<file path="src/rtl/div_pkg.sv">
// ---------------------------------------------------------------------------
// div_pkg
// Shared types and defaults for the divider request dispatcher.
//   dispatch_state_t : dispatcher FSM states
//   div_result_t     : one result record {q, ovf, dvz, tout}
//   DIV_OP_W / DIV_Q_W / DIV_TIMEOUT : default operand width, quotient width
//                                      and launch-to-valid cycle limit
// ---------------------------------------------------------------------------
package div_pkg;

  localparam int unsigned DIV_OP_W    = 16;
  localparam int unsigned DIV_Q_W     = 16;
  localparam int unsigned DIV_TIMEOUT = 64;

  typedef enum logic [2:0] {
    IDLE,
    LAUNCH,
    HOLD,
    WAIT,
    EMIT,
    RECOVER
  } dispatch_state_t;

  // The quotient field is sized by DIV_Q_W, so a dispatcher instance must
  // keep Q_W equal to DIV_Q_W.
  typedef struct packed {
    logic [DIV_Q_W-1:0] q;
    logic               ovf;
    logic               dvz;
    logic               tout;
  } div_result_t;

  // Result records for the two locally resolved outcomes.
  localparam div_result_t RESULT_DVZ  = '{q: '0, ovf: 1'b0, dvz: 1'b1, tout: 1'b0};
  localparam div_result_t RESULT_TOUT = '{q: '0, ovf: 1'b0, dvz: 1'b0, tout: 1'b1};

endpackage

</file>
<file path="src/rtl/div_req_fifo.sv">
// ---------------------------------------------------------------------------
// div_req_fifo
// Synchronous request FIFO holding {a, b} operand pairs.
//   clk, rst_n    : clock, asynchronous active-low reset (empties the FIFO)
//   push_i        : write wdata_i (ignored when full)
//   pop_i         : discard the head entry (ignored when empty)
//   wdata_i       : payload in
//   rdata_o       : head entry (valid when empty_o is low)
//   full_o/empty_o: occupancy flags
// Pointers carry one extra wrap bit so full and empty are distinguishable.
// ---------------------------------------------------------------------------
module div_req_fifo #(
  parameter int unsigned W     = 32,
  parameter int unsigned DEPTH = 4
) (
  input  logic         clk,
  input  logic         rst_n,
  input  logic         push_i,
  input  logic         pop_i,
  input  logic [W-1:0] wdata_i,
  output logic [W-1:0] rdata_o,
  output logic         full_o,
  output logic         empty_o
);

  localparam int unsigned AW = $clog2(DEPTH);
  localparam logic [AW:0] PTR_ONE = (AW + 1)'(1);

  logic [AW:0]  wr_ptr_q;
  logic [AW:0]  rd_ptr_q;
  logic [W-1:0] mem_q [DEPTH];
  logic         do_push;
  logic         do_pop;

  assign empty_o = (wr_ptr_q == rd_ptr_q);
  assign full_o  = (wr_ptr_q[AW] != rd_ptr_q[AW]) &&
                   (wr_ptr_q[AW-1:0] == rd_ptr_q[AW-1:0]);
  assign do_push = push_i && !full_o;
  assign do_pop  = pop_i && !empty_o;
  assign rdata_o = mem_q[rd_ptr_q[AW-1:0]];

  // NOTE: sequential state is assigned with <= so every flop samples the
  // pre-edge values of its inputs, independent of block ordering.
  always_ff @(posedge clk or negedge rst_n) begin
    if (!rst_n) begin
      wr_ptr_q <= '0;
      rd_ptr_q <= '0;
    end else begin
      if (do_push) wr_ptr_q <= wr_ptr_q + PTR_ONE;
      if (do_pop)  rd_ptr_q <= rd_ptr_q + PTR_ONE;
    end
  end

  // NOTE: storage has no reset; an entry is only read after it was written,
  // and emptiness is tracked by the pointers alone.
  always_ff @(posedge clk) begin
    if (do_push) mem_q[wr_ptr_q[AW-1:0]] <= wdata_i;
  end

endmodule

</file>
<file path="src/rtl/div_dispatch.sv">
// ---------------------------------------------------------------------------
// div_dispatch
// Request sequencer in front of the fixed-point divider. Queues operand
// pairs, launches one division at a time, resolves divide-by-zero locally,
// recovers a hung divider via its synchronous clear, and returns results.
//   clk, rst_n                : clock, asynchronous active-low reset
//   in_valid/in_ready         : request handshake, operands in_a / in_b
//   out_valid/out_ready       : result handshake
//   out_q, out_ovf, out_dvz, out_tout : quotient and exclusive status flags
//   div_start, div_sclr       : start pulse and synchronous clear to divider
//   div_a, div_b              : operands to divider (stable LAUNCH..WAIT)
//   div_busy, div_valid, div_ovf, div_q : divider status and result
// ---------------------------------------------------------------------------
module div_dispatch
  import div_pkg::*;
#(
  parameter int unsigned OP_W    = DIV_OP_W,
  parameter int unsigned Q_W     = DIV_Q_W,
  parameter int unsigned DEPTH   = 4,
  parameter int unsigned TIMEOUT = DIV_TIMEOUT
) (
  input  logic            clk,
  input  logic            rst_n,
  input  logic            in_valid,
  output logic            in_ready,
  input  logic [OP_W-1:0] in_a,
  input  logic [OP_W-1:0] in_b,
  output logic            out_valid,
  input  logic            out_ready,
  output logic [Q_W-1:0]  out_q,
  output logic            out_ovf,
  output logic            out_dvz,
  output logic            out_tout,
  output logic            div_start,
  output logic            div_sclr,
  output logic [OP_W-1:0] div_a,
  output logic [OP_W-1:0] div_b,
  input  logic            div_busy,
  input  logic            div_valid,
  input  logic            div_ovf,
  input  logic [Q_W-1:0]  div_q
);

  localparam int unsigned WD_W = $clog2(TIMEOUT + 1);
  localparam logic [WD_W-1:0] WD_ONE  = WD_W'(1);
  localparam logic [WD_W-1:0] WD_LAST = WD_W'(TIMEOUT - 1);

  // ---------------- request FIFO ----------------
  logic              fifo_full;
  logic              fifo_empty;
  logic              fifo_pop;
  logic [2*OP_W-1:0] fifo_rdata;
  logic [OP_W-1:0]   head_a;
  logic [OP_W-1:0]   head_b;

  assign in_ready = !fifo_full;
  assign head_a   = fifo_rdata[2*OP_W-1:OP_W];
  assign head_b   = fifo_rdata[OP_W-1:0];

  div_req_fifo #(
    .W     (2 * OP_W),
    .DEPTH (DEPTH)
  ) u_fifo (
    .clk     (clk),
    .rst_n   (rst_n),
    .push_i  (in_valid && in_ready),
    .pop_i   (fifo_pop),
    .wdata_i ({in_a, in_b}),
    .rdata_o (fifo_rdata),
    .full_o  (fifo_full),
    .empty_o (fifo_empty)
  );

  // ---------------- state ----------------
  dispatch_state_t state_q, state_d;
  logic [OP_W-1:0] a_q, a_d;
  logic [OP_W-1:0] b_q, b_d;
  div_result_t     res_q, res_d;
  logic [WD_W-1:0] wdog_q, wdog_d;
  logic            div_start_q;
  logic            div_sclr_q;
  logic            out_valid_q;

  // The watchdog runs off the FSM alone, so a divider that drops busy but
  // never raises valid is still caught; busy carries no extra information.
  logic unused_div_busy;
  assign unused_div_busy = div_busy;

  // NOTE: every signal written here gets a default first, so no path can
  // leave one unassigned and infer a latch.
  always_comb begin
    state_d  = state_q;
    a_d      = a_q;
    b_d      = b_q;
    res_d    = res_q;
    wdog_d   = wdog_q;
    fifo_pop = 1'b0;

    unique case (state_q)
      IDLE: begin
        if (!fifo_empty) begin
          fifo_pop = 1'b1;
          if (head_b == '0) begin
            res_d   = RESULT_DVZ;
            state_d = EMIT;
          end else begin
            a_d     = head_a;
            b_d     = head_b;
            state_d = LAUNCH;
          end
        end
      end

      LAUNCH: begin
        wdog_d  = '0;
        state_d = HOLD;
      end

      // The divider loads div_a/div_b on the edge leaving this state.
      HOLD: begin
        wdog_d  = wdog_q + WD_ONE;
        state_d = WAIT;
      end

      // In WAIT cycle k after launch the counter holds k-1, so the last
      // accepted div_valid is exactly TIMEOUT cycles after the start pulse.
      WAIT: begin
        wdog_d = wdog_q + WD_ONE;
        if (div_valid) begin
          res_d   = '{q: div_q, ovf: div_ovf, dvz: 1'b0, tout: 1'b0};
          state_d = EMIT;
        end else if (wdog_q == WD_LAST) begin
          state_d = RECOVER;
        end
      end

      RECOVER: begin
        res_d   = RESULT_TOUT;
        state_d = EMIT;
      end

      EMIT: begin
        if (out_ready) state_d = IDLE;
      end

      default: state_d = IDLE;
    endcase
  end

  // Strobe outputs are decoded from the next state so they leave flops and
  // line up with the cycle spent in the corresponding state.
  always_ff @(posedge clk or negedge rst_n) begin
    if (!rst_n) begin
      state_q     <= IDLE;
      a_q         <= '0;
      b_q         <= '0;
      res_q       <= '0;
      wdog_q      <= '0;
      div_start_q <= 1'b0;
      div_sclr_q  <= 1'b0;
      out_valid_q <= 1'b0;
    end else begin
      state_q     <= state_d;
      a_q         <= a_d;
      b_q         <= b_d;
      res_q       <= res_d;
      wdog_q      <= wdog_d;
      div_start_q <= (state_d == LAUNCH);
      div_sclr_q  <= (state_d == RECOVER);
      out_valid_q <= (state_d == EMIT);
    end
  end

  assign div_start = div_start_q;
  assign div_sclr  = div_sclr_q;
  assign div_a     = a_q;
  assign div_b     = b_q;
  assign out_valid = out_valid_q;
  assign out_q     = res_q.q;
  assign out_ovf   = res_q.ovf;
  assign out_dvz   = res_q.dvz;
  assign out_tout  = res_q.tout;

endmodule
</file>
<file path="config.mk">
export PLATFORM = asap7
export DESIGN_NAME = div_dispatch
export DESIGN_NICKNAME = d
export VERILOG_FILES = /design/src/rtl/div_pkg.sv /design/src/rtl/div_req_fifo.sv /design/src/rtl/div_dispatch.sv
export SDC_FILE = /design/constraint.sdc
export NUM_CORES = 1
export LEC_CHECK = 0
export ABC_AREA = 0
export BUFFER_PORTS_ARGS = -buffer_cell BUFx4_ASAP7_75t_R
export CORE_MARGIN = 1
export CORE_UTILIZATION = 64
export CORNER = TC
export DETAILED_ROUTE_END_ITERATION = 7
export PLACE_DENSITY = 0.87
export SYNTH_ARGS = -nofsm -noshare
export SYNTH_HDL_FRONTEND = slang
export SYNTH_HIERARCHICAL = 1
export SYNTH_MINIMUM_KEEP_SIZE = 0
export SYNTH_SLANG_ARGS = --single-unit
</file>
<file path="constraint.sdc">
# times in ps, capacitances in fF
create_clock -name clk -period 590 [get_ports clk]
set_input_delay 59 -clock clk [delete_from_list [all_inputs] [get_ports clk]]
set_output_delay 59 -clock clk [all_outputs]
set_load 5 [all_outputs]
</file>
==> results_dict.tcl, run 1 <==
set metrics [dict create \
    status "complete, but fails checks" \
    violations "hold timing" \
    reg2reg_depth 7 \
    die_y_um 16.5 \
    ir_drop_uv 5960 \
    die_x_um 16.5 \
    drt-total-wl_mm 2.49 \
    synth-seq-cells 198 \
    ctsResizeCount 0 \
    grt_pass1_wl_mm 3.95 \
    ys_types 35 \
    vias 9259 \
    combPwrFrac_pct 51.4 \
    dr.first_iter.drc_count 318 \
    hp-class "in -> async" \
    area_growth_pct 13.8 \
    io_buffers 108 \
    wl_per_cell_um 1.90 \
    crit_arrival_ps 605 \
    r2r_slack_ps 50 \
    diodes 0 \
    grt_max_degree 134 \
    max_freq_mhz 1850 \
    track_usage_pct 11.3 \
    finalCriticalPeriod_ps 540 \
    clockBufferDepth 2 \
    syn_inst 1032 \
    setup_viol 0 \
    drc 0 \
    post-route-period-util_pct 91.6 \
    criticalPathCategory "reg -> reg" \
    r2r_end "div_a[14]$_DFFE_PN0P_" \
    grt_setup_unrepaired "no" \
    clk_pin_slew_ps 18 \
    drive_gt1_share_pct 26.5 \
    p_sw_share_pct 38.1 \
    maxCapViolCount 0 \
    vias_per_cell 7.06 \
    slew_headroom_pct 33.1 \
    layout.nets 1247 \
    syn_avg_cell_area_um2 0.130 \
    clock-root-buffer "BUFx4" \
    cts_buffers 17 \
    p_seq_share_pct 36.3 \
    worstPathMaxFanout 133 \
    leakagePower_nw 116 \
    hold_viol 1 \
    synth_warnings 33 \
    power_switching_w 0.000877 \
    pin_count 110 \
    synthXorXnorAreaFrac_pct 1.09 \
    postCtsSetupRepairBufs 0 \
    fp-row-count 53 \
    endpoint_kind "register" \
    internal_power_w 0.00142 \
    first_pass_iters 4 \
    p_total_w 0.00230 \
    synthesis.area_um2 134 \
    finClkSkew_ps 5.90 \
    holdWs_ps -0.418 \
    cts_tree "done" \
    start_util_pct 65.0 \
    grt_pass1_vias 8311 \
    pwr-share-clk_pct 12.3 \
    cts_max_level 4 \
    ys_seq_area_share_pct 47.6 \
    grt_overflow 0 \
    worst_pin_slew_ps 214 \
    cp-start-kind "register" \
    synth-simple-area-share_pct 17.9 \
    cts_sinks 198 \
    die_area_um2 271 \
    synth-adder-area-share_pct 0 \
    place_area_um2 146 \
    final_antenna_net_count 0 \
    insertion_delay_ps 85 \
    stdcell_area_um2 153 \
    globalplace.congestion 0.536 \
    hold_buffers 0 \
    synth_comb_area_leader "compound AO/OA/AOI/OAI gates" \
    synth_compound_area_share_pct 22.9 \
    core_um2 206 \
    drv_slew 0 \
    p_per_area_nw_per_um2 15100 \
    fin_setup_tns_ps 0 \
    r2r_start "u_fifo/rd_ptr_q[1]$_DFFE_PN0P_" \
    cp.required_ps 655 \
    hpwl_mm 1.56 \
]
## worst max path at each step
stage	end	startpoint	slack [ps]
floorplan	div_a[14]$_DFFE_PN0P_	u_fifo/rd_ptr_q[1]$_DFFE_PN0P_	183
global placement	div_a[14]$_DFFE_PN0P_	u_fifo/rd_ptr_q[1]$_DFFE_PN0P_	91
detailed placement	div_a[14]$_DFFE_PN0P_	u_fifo/rd_ptr_q[1]$_DFFE_PN0P_	85
CTS	div_a[14]$_DFFE_PN0P_	u_fifo/rd_ptr_q[1]$_DFFE_PN0P_	81
global route	div_a[4]$_DFFE_PN0P_	u_fifo/rd_ptr_q[1]$_DFFE_PN0P_	51
finish	div_a[14]$_DFFE_PN0P_	u_fifo/rd_ptr_q[1]$_DFFE_PN0P_	50
## power groups by stage
stage / Clock, W / Sequential (W) / Combinational, W
final: 0.000283 / 0.000834 / 0.00118
after global routing: 0.000295 / 0.000845 / 0.00124
after CTS: 0.000285 / 0.000835 / 0.00118
after detailed placement: 0 / 0.000848 / 0.00117
after global placement: 0 / 0.000845 / 0.00116
after floorplan: 0 / 0.000826 / 0.00106
## cell usage in the layout (no fill, tap or decap), drive strengths merged
| cell | count |
|---|---|
| OR5 | 2 |
| XNOR2 | 6 |
| OR4 | 8 |
| OA211 | 37 |
| OR3 | 8 |
| NAND2 | 73 |
| AO21 | 193 |
| AO32 | 19 |
| AOI22 | 1 |
| AND2 | 6 |
| DFFHQN | 128 |
| OA222 | 1 |
| OAI21 | 4 |
| OA21 | 40 |
| NOR2 | 72 |
| OA31 | 2 |
| DFFASRHQN | 70 |
| OAI22 | 4 |
| NAND3 | 1 |
| TIEHI | 70 |
| AND4 | 1 |
| BUF | 168 |
| XOR2 | 3 |
| AOI21 | 7 |
| AND3 | 95 |
| OR2 | 4 |
| INV | 182 |
## cell families after synthesis
family | after synthesis
flops | 198
simple gates | 270
xor+xnor | 9
compound gates | 308
buf+inv | 245
other cells | 2
## cell usage after synthesis
cell / number / area share [%]
AND4x1: 1 / 0.076
OR3x1: 8 / 0.52
OAI22x1: 4 / 0.44
TIEHIx1: 2 / 0.065
AOI22x1: 1 / 0.11
NAND2x1: 72 / 4.7
AO21x1: 153 / 10
OA21x2: 40 / 3.0
BUFx3: 15 / 0.98
OA31x2: 2 / 0.33
OA211x2: 37 / 3.2
BUFx4f: 1 / 0.087
OAI21x1: 4 / 0.35
OR5x1: 2 / 0.17
DFFHQNx1: 128 / 28
BUFx12f: 1 / 0.20
DFFASRHQNx1: 70 / 20
XOR2x2: 2 / 0.24
AO32x1: 19 / 1.7
AO21x2: 40 / 3.0
OR2x2: 4 / 0.26
OA222x2: 1 / 0.13
NAND2x2: 1 / 0.11
AOI21x1: 7 / 0.61
OR4x1: 7 / 0.53
NAND3x1: 1 / 0.12
BUFx2: 48 / 2.6
AND3x1: 95 / 6.2
NOR2x1: 72 / 4.7
AND2x2: 6 / 0.39
OR4x2: 1 / 0.087
XOR2x1: 1 / 0.13
INVx1: 171 / 5.6
BUFx6f: 9 / 0.98
XNOR2x2: 6 / 0.72
## critical path, stage by stage (launching register included)
cell         delay [ps]
DFFASRHQNx1          62
BUFx10               46
OA211x2              62
AO21x1               27
OR4x1                47
OR4x1                81
NAND2x2              89
OA21x2               43
## registers in the layout, summed over array words and instances, names as in the netlist, 3 cells and up
name and count:
u_fifo/rd_ptr_q 3, div_a 16, div_b 16, state_q 3, u_fifo/mem_q 128, u_fifo/wr_ptr_q 3
out_q 16, wdog_q 7
## metal layers
metal / track usage [%] / routed length [um]
M2: 26.5 / 878
M3: 23.3 / 1260
M4: 3.15 / 302
M5: 2.35 / 51
M6: 0 / 0
M7: 0 / 0
## metrics by stage
step	setup WS [ps]	util, %	instances
final	49.7	74.0	1311
after CTS	80.9	73.0	1283
after global routing	51.4	74.0	1311
after floorplan	183	-	1100
after global placement	91.4	70.7	1251
after detailed placement	85.5	70.7	1251
## final cells by class
type / count / area [um2]
inverter: 171 / 7.48
tie: 70 / 3.06
multi-input combinational: 587 / 56.1
fill: 1011 / 53.7
clock buffer: 21 / 3.73
sequential: 198 / 63.9
clock inverter: 11 / 0.991
tap: 106 / 3.09
timing repair buffer: 147 / 14.3
No activity file was read; power rests on OpenSTA's default activity.
==> inputs of run 2 (changes only) <==
--- a/config.mk
+++ b/config.mk
@@ -7,11 +7,12 @@
 export LEC_CHECK = 0
 export ABC_AREA = 0
 export BUFFER_PORTS_ARGS = -buffer_cell BUFx4_ASAP7_75t_R
-export CORE_MARGIN = 1
+export CORE_MARGIN = 2.5
 export CORE_UTILIZATION = 64
 export CORNER = TC
 export DETAILED_ROUTE_END_ITERATION = 7
 export PLACE_DENSITY = 0.87
+export RECOVER_POWER = 100
 export SYNTH_ARGS = -nofsm -noshare
 export SYNTH_HDL_FRONTEND = slang
 export SYNTH_HIERARCHICAL = 1
==> results_dict.tcl, run 2 (synthesized netlist as in run 1, its figures left out) <==
set metrics [dict create \
    grt_overflow 0 \
    die_area_um2 379 \
    core_um2 202 \
    combPwrFrac_pct 50.7 \
    area_growth_pct 15.6 \
    start_util_pct 66.2 \
    finalCriticalPeriod_ps 520 \
    fp-row-count 52 \
    r2r_end "div_sclr$_DFF_PN0_" \
    slew_headroom_pct -12.5 \
    setup_viol 0 \
    p_per_area_nw_per_um2 15100 \
    worstPathMaxFanout 49 \
    grt_max_degree 71 \
    grt_pass1_vias 8409 \
    ctsResizeCount 0 \
    pin_count 110 \
    io_buffers 108 \
    clock-root-buffer "BUFx4" \
    violations "slew limit" \
    leakagePower_nw 118 \
    status "complete, but fails checks" \
    maxCapViolCount 0 \
    dr.first_iter.drc_count 286 \
    stdcell_area_um2 155 \
    vias_per_cell 7.09 \
    mostFrequentLayoutCells "INVx1, AO21x1, DFFHQNx1" \
    diodes 0 \
    internal_power_w 0.00144 \
    clk_pin_slew_ps 19 \
    layout.nets 1265 \
    drt-total-wl_mm 2.72 \
    p_seq_share_pct 35.9 \
    cts_buffers 17 \
    power_switching_w 0.000900 \
    final_common_cell "INVx1" \
    finClkSkew_ps 7.24 \
    globalplace.congestion 0.532 \
    multi_input_area_um2 56.1 \
    hold_path_end "out_q[5]$_DFFE_PN0P_" \
    vias 9412 \
    grt_pass1_wl_mm 4.24 \
    p_sw_share_pct 38.4 \
    fin_util_pct 76.6 \
    final_antenna_net_count 0 \
    criticalPathCategory "reg -> reg" \
    cp.required_ps 655 \
    pwr-share-clk_pct 13.4 \
    fin_setup_tns_ps 0 \
    ir_drop_uv 5930 \
    holdWs_ps 3.69 \
    endpoint_kind "register" \
    largest_register_ff_count 128 \
    hpwl_mm 1.74 \
    cts_sinks 198 \
    cts_max_level 4 \
    reg2reg_depth 9 \
    min-delay-start "div_q[5]" \
    first_pass_iters 4 \
    cts_tree "done" \
    clockBufferDepth 2 \
    die_x_um 19.5 \
    drive_gt1_share_pct 27.6 \
    grt_setup_unrepaired "no" \
    wl_per_cell_um 2.05 \
    r2r_slack_ps 70 \
    drv_slew 71 \
    worst_pin_slew_ps 360 \
    drc 0 \
    crit_arrival_ps 585 \
    whs_path_depth 2 \
    post-route-period-util_pct 88.2 \
    hp-class "in -> reg" \
    max_freq_mhz 1920 \
    insertion_delay_ps 87 \
    r2r_start "u_fifo/rd_ptr_q[1]$_DFFE_PN0P_" \
    track_usage_pct 8.40 \
    place_area_um2 146 \
    cp-start-kind "register" \
    hold_viol 0 \
    fillers 1020 \
    regArea_um2 63.9 \
    die_y_um 19.5 \
]
[run 2: changes by cell type in the layout (fill, tap and decap cells not counted), sizes merged]
cell | before | now
BUF | 168 | 184
CKINVDC | 0 | 3
INV | 182 | 181
[run 2: metrics by stage]
stage          total power (W)  std cells  worst slack [ps]
2_1_floorplan          0.00189       1100               183
3_3_place_gp           0.00202       1254               107
3_5_place_dp           0.00203       1254               103
4_1_cts                0.00235       1301              98.8
5_1_grt                0.00242       1327              59.8
6_report               0.00234       1327              69.9
[run 2: power by group through the flow]
stage                     clock [W]  combinational, W  sequential [W]
after floorplan                   0           0.00106        0.000826
after global placement            0           0.00117        0.000850
after detailed placement          0           0.00118        0.000853
after CTS                  0.000316           0.00119        0.000840
after global routing       0.000328           0.00124        0.000850
final                      0.000315           0.00119        0.000840
[run 2: routing by layer]
metal / GRT usage (%) / routed length, um / up-vias
M1: - / - / 3665
M2: 19.9 / 1060 / 5109
M3: 16.6 / 1330 / 578
M4: 1.89 / 254 / 60
M5: 2.48 / 77 / 0
M6: 0 / 0 / 0
M7: 0 / 0 / -
[run 2: area by class of cell]
class | count | share of cell area (%)
multi-input cells | 587 | 36.2
inverters | 171 | 4.83
well taps | 104 | 1.96
flip-flops and latches | 198 | 41.2
clock buffers | 19 | 2.59
tie cells | 70 | 1.98
repair buffers | 165 | 9.98
clock inverters | 13 | 1.28
[run 2: worst max-delay path, cell delays in order, from the launching register on]
cell and delay [ps]:
DFFASRHQNx1 111, BUFx10 61, NAND2x1 16, OA211x2 39
AO21x1 28, OR4x1 46, OR4x1 50, BUFx2 67
OA222x2 54, NOR2x1 14
[run 2: worst max-delay path by stage]
stage,start,endpoint,slack [ps],cells after the start
finish,u_fifo/rd_ptr_q[1]$_DFFE_PN0P_,div_sclr$_DFF_PN0_,70,9
floorplan,u_fifo/rd_ptr_q[1]$_DFFE_PN0P_,div_a[14]$_DFFE_PN0P_,183,12
global placement,u_fifo/rd_ptr_q[1]$_DFFE_PN0P_,div_sclr$_DFF_PN0_,107,9
global route,u_fifo/rd_ptr_q[0]$_DFFE_PN0P_,u_fifo/mem_q[0][6]$_DFFE_PP_,60,11
CTS,u_fifo/rd_ptr_q[1]$_DFFE_PN0P_,div_sclr$_DFF_PN0_,99,9
detailed placement,u_fifo/rd_ptr_q[1]$_DFFE_PN0P_,div_sclr$_DFF_PN0_,103,9
[run 2: repair_timing]
| item | in CTS | in global routing |
|---|---|---|
| setup buffers | 0 | 0 |
| endpoints found under the hold margin | 25 | 38 |
| hold buffers | 15 | 26 |
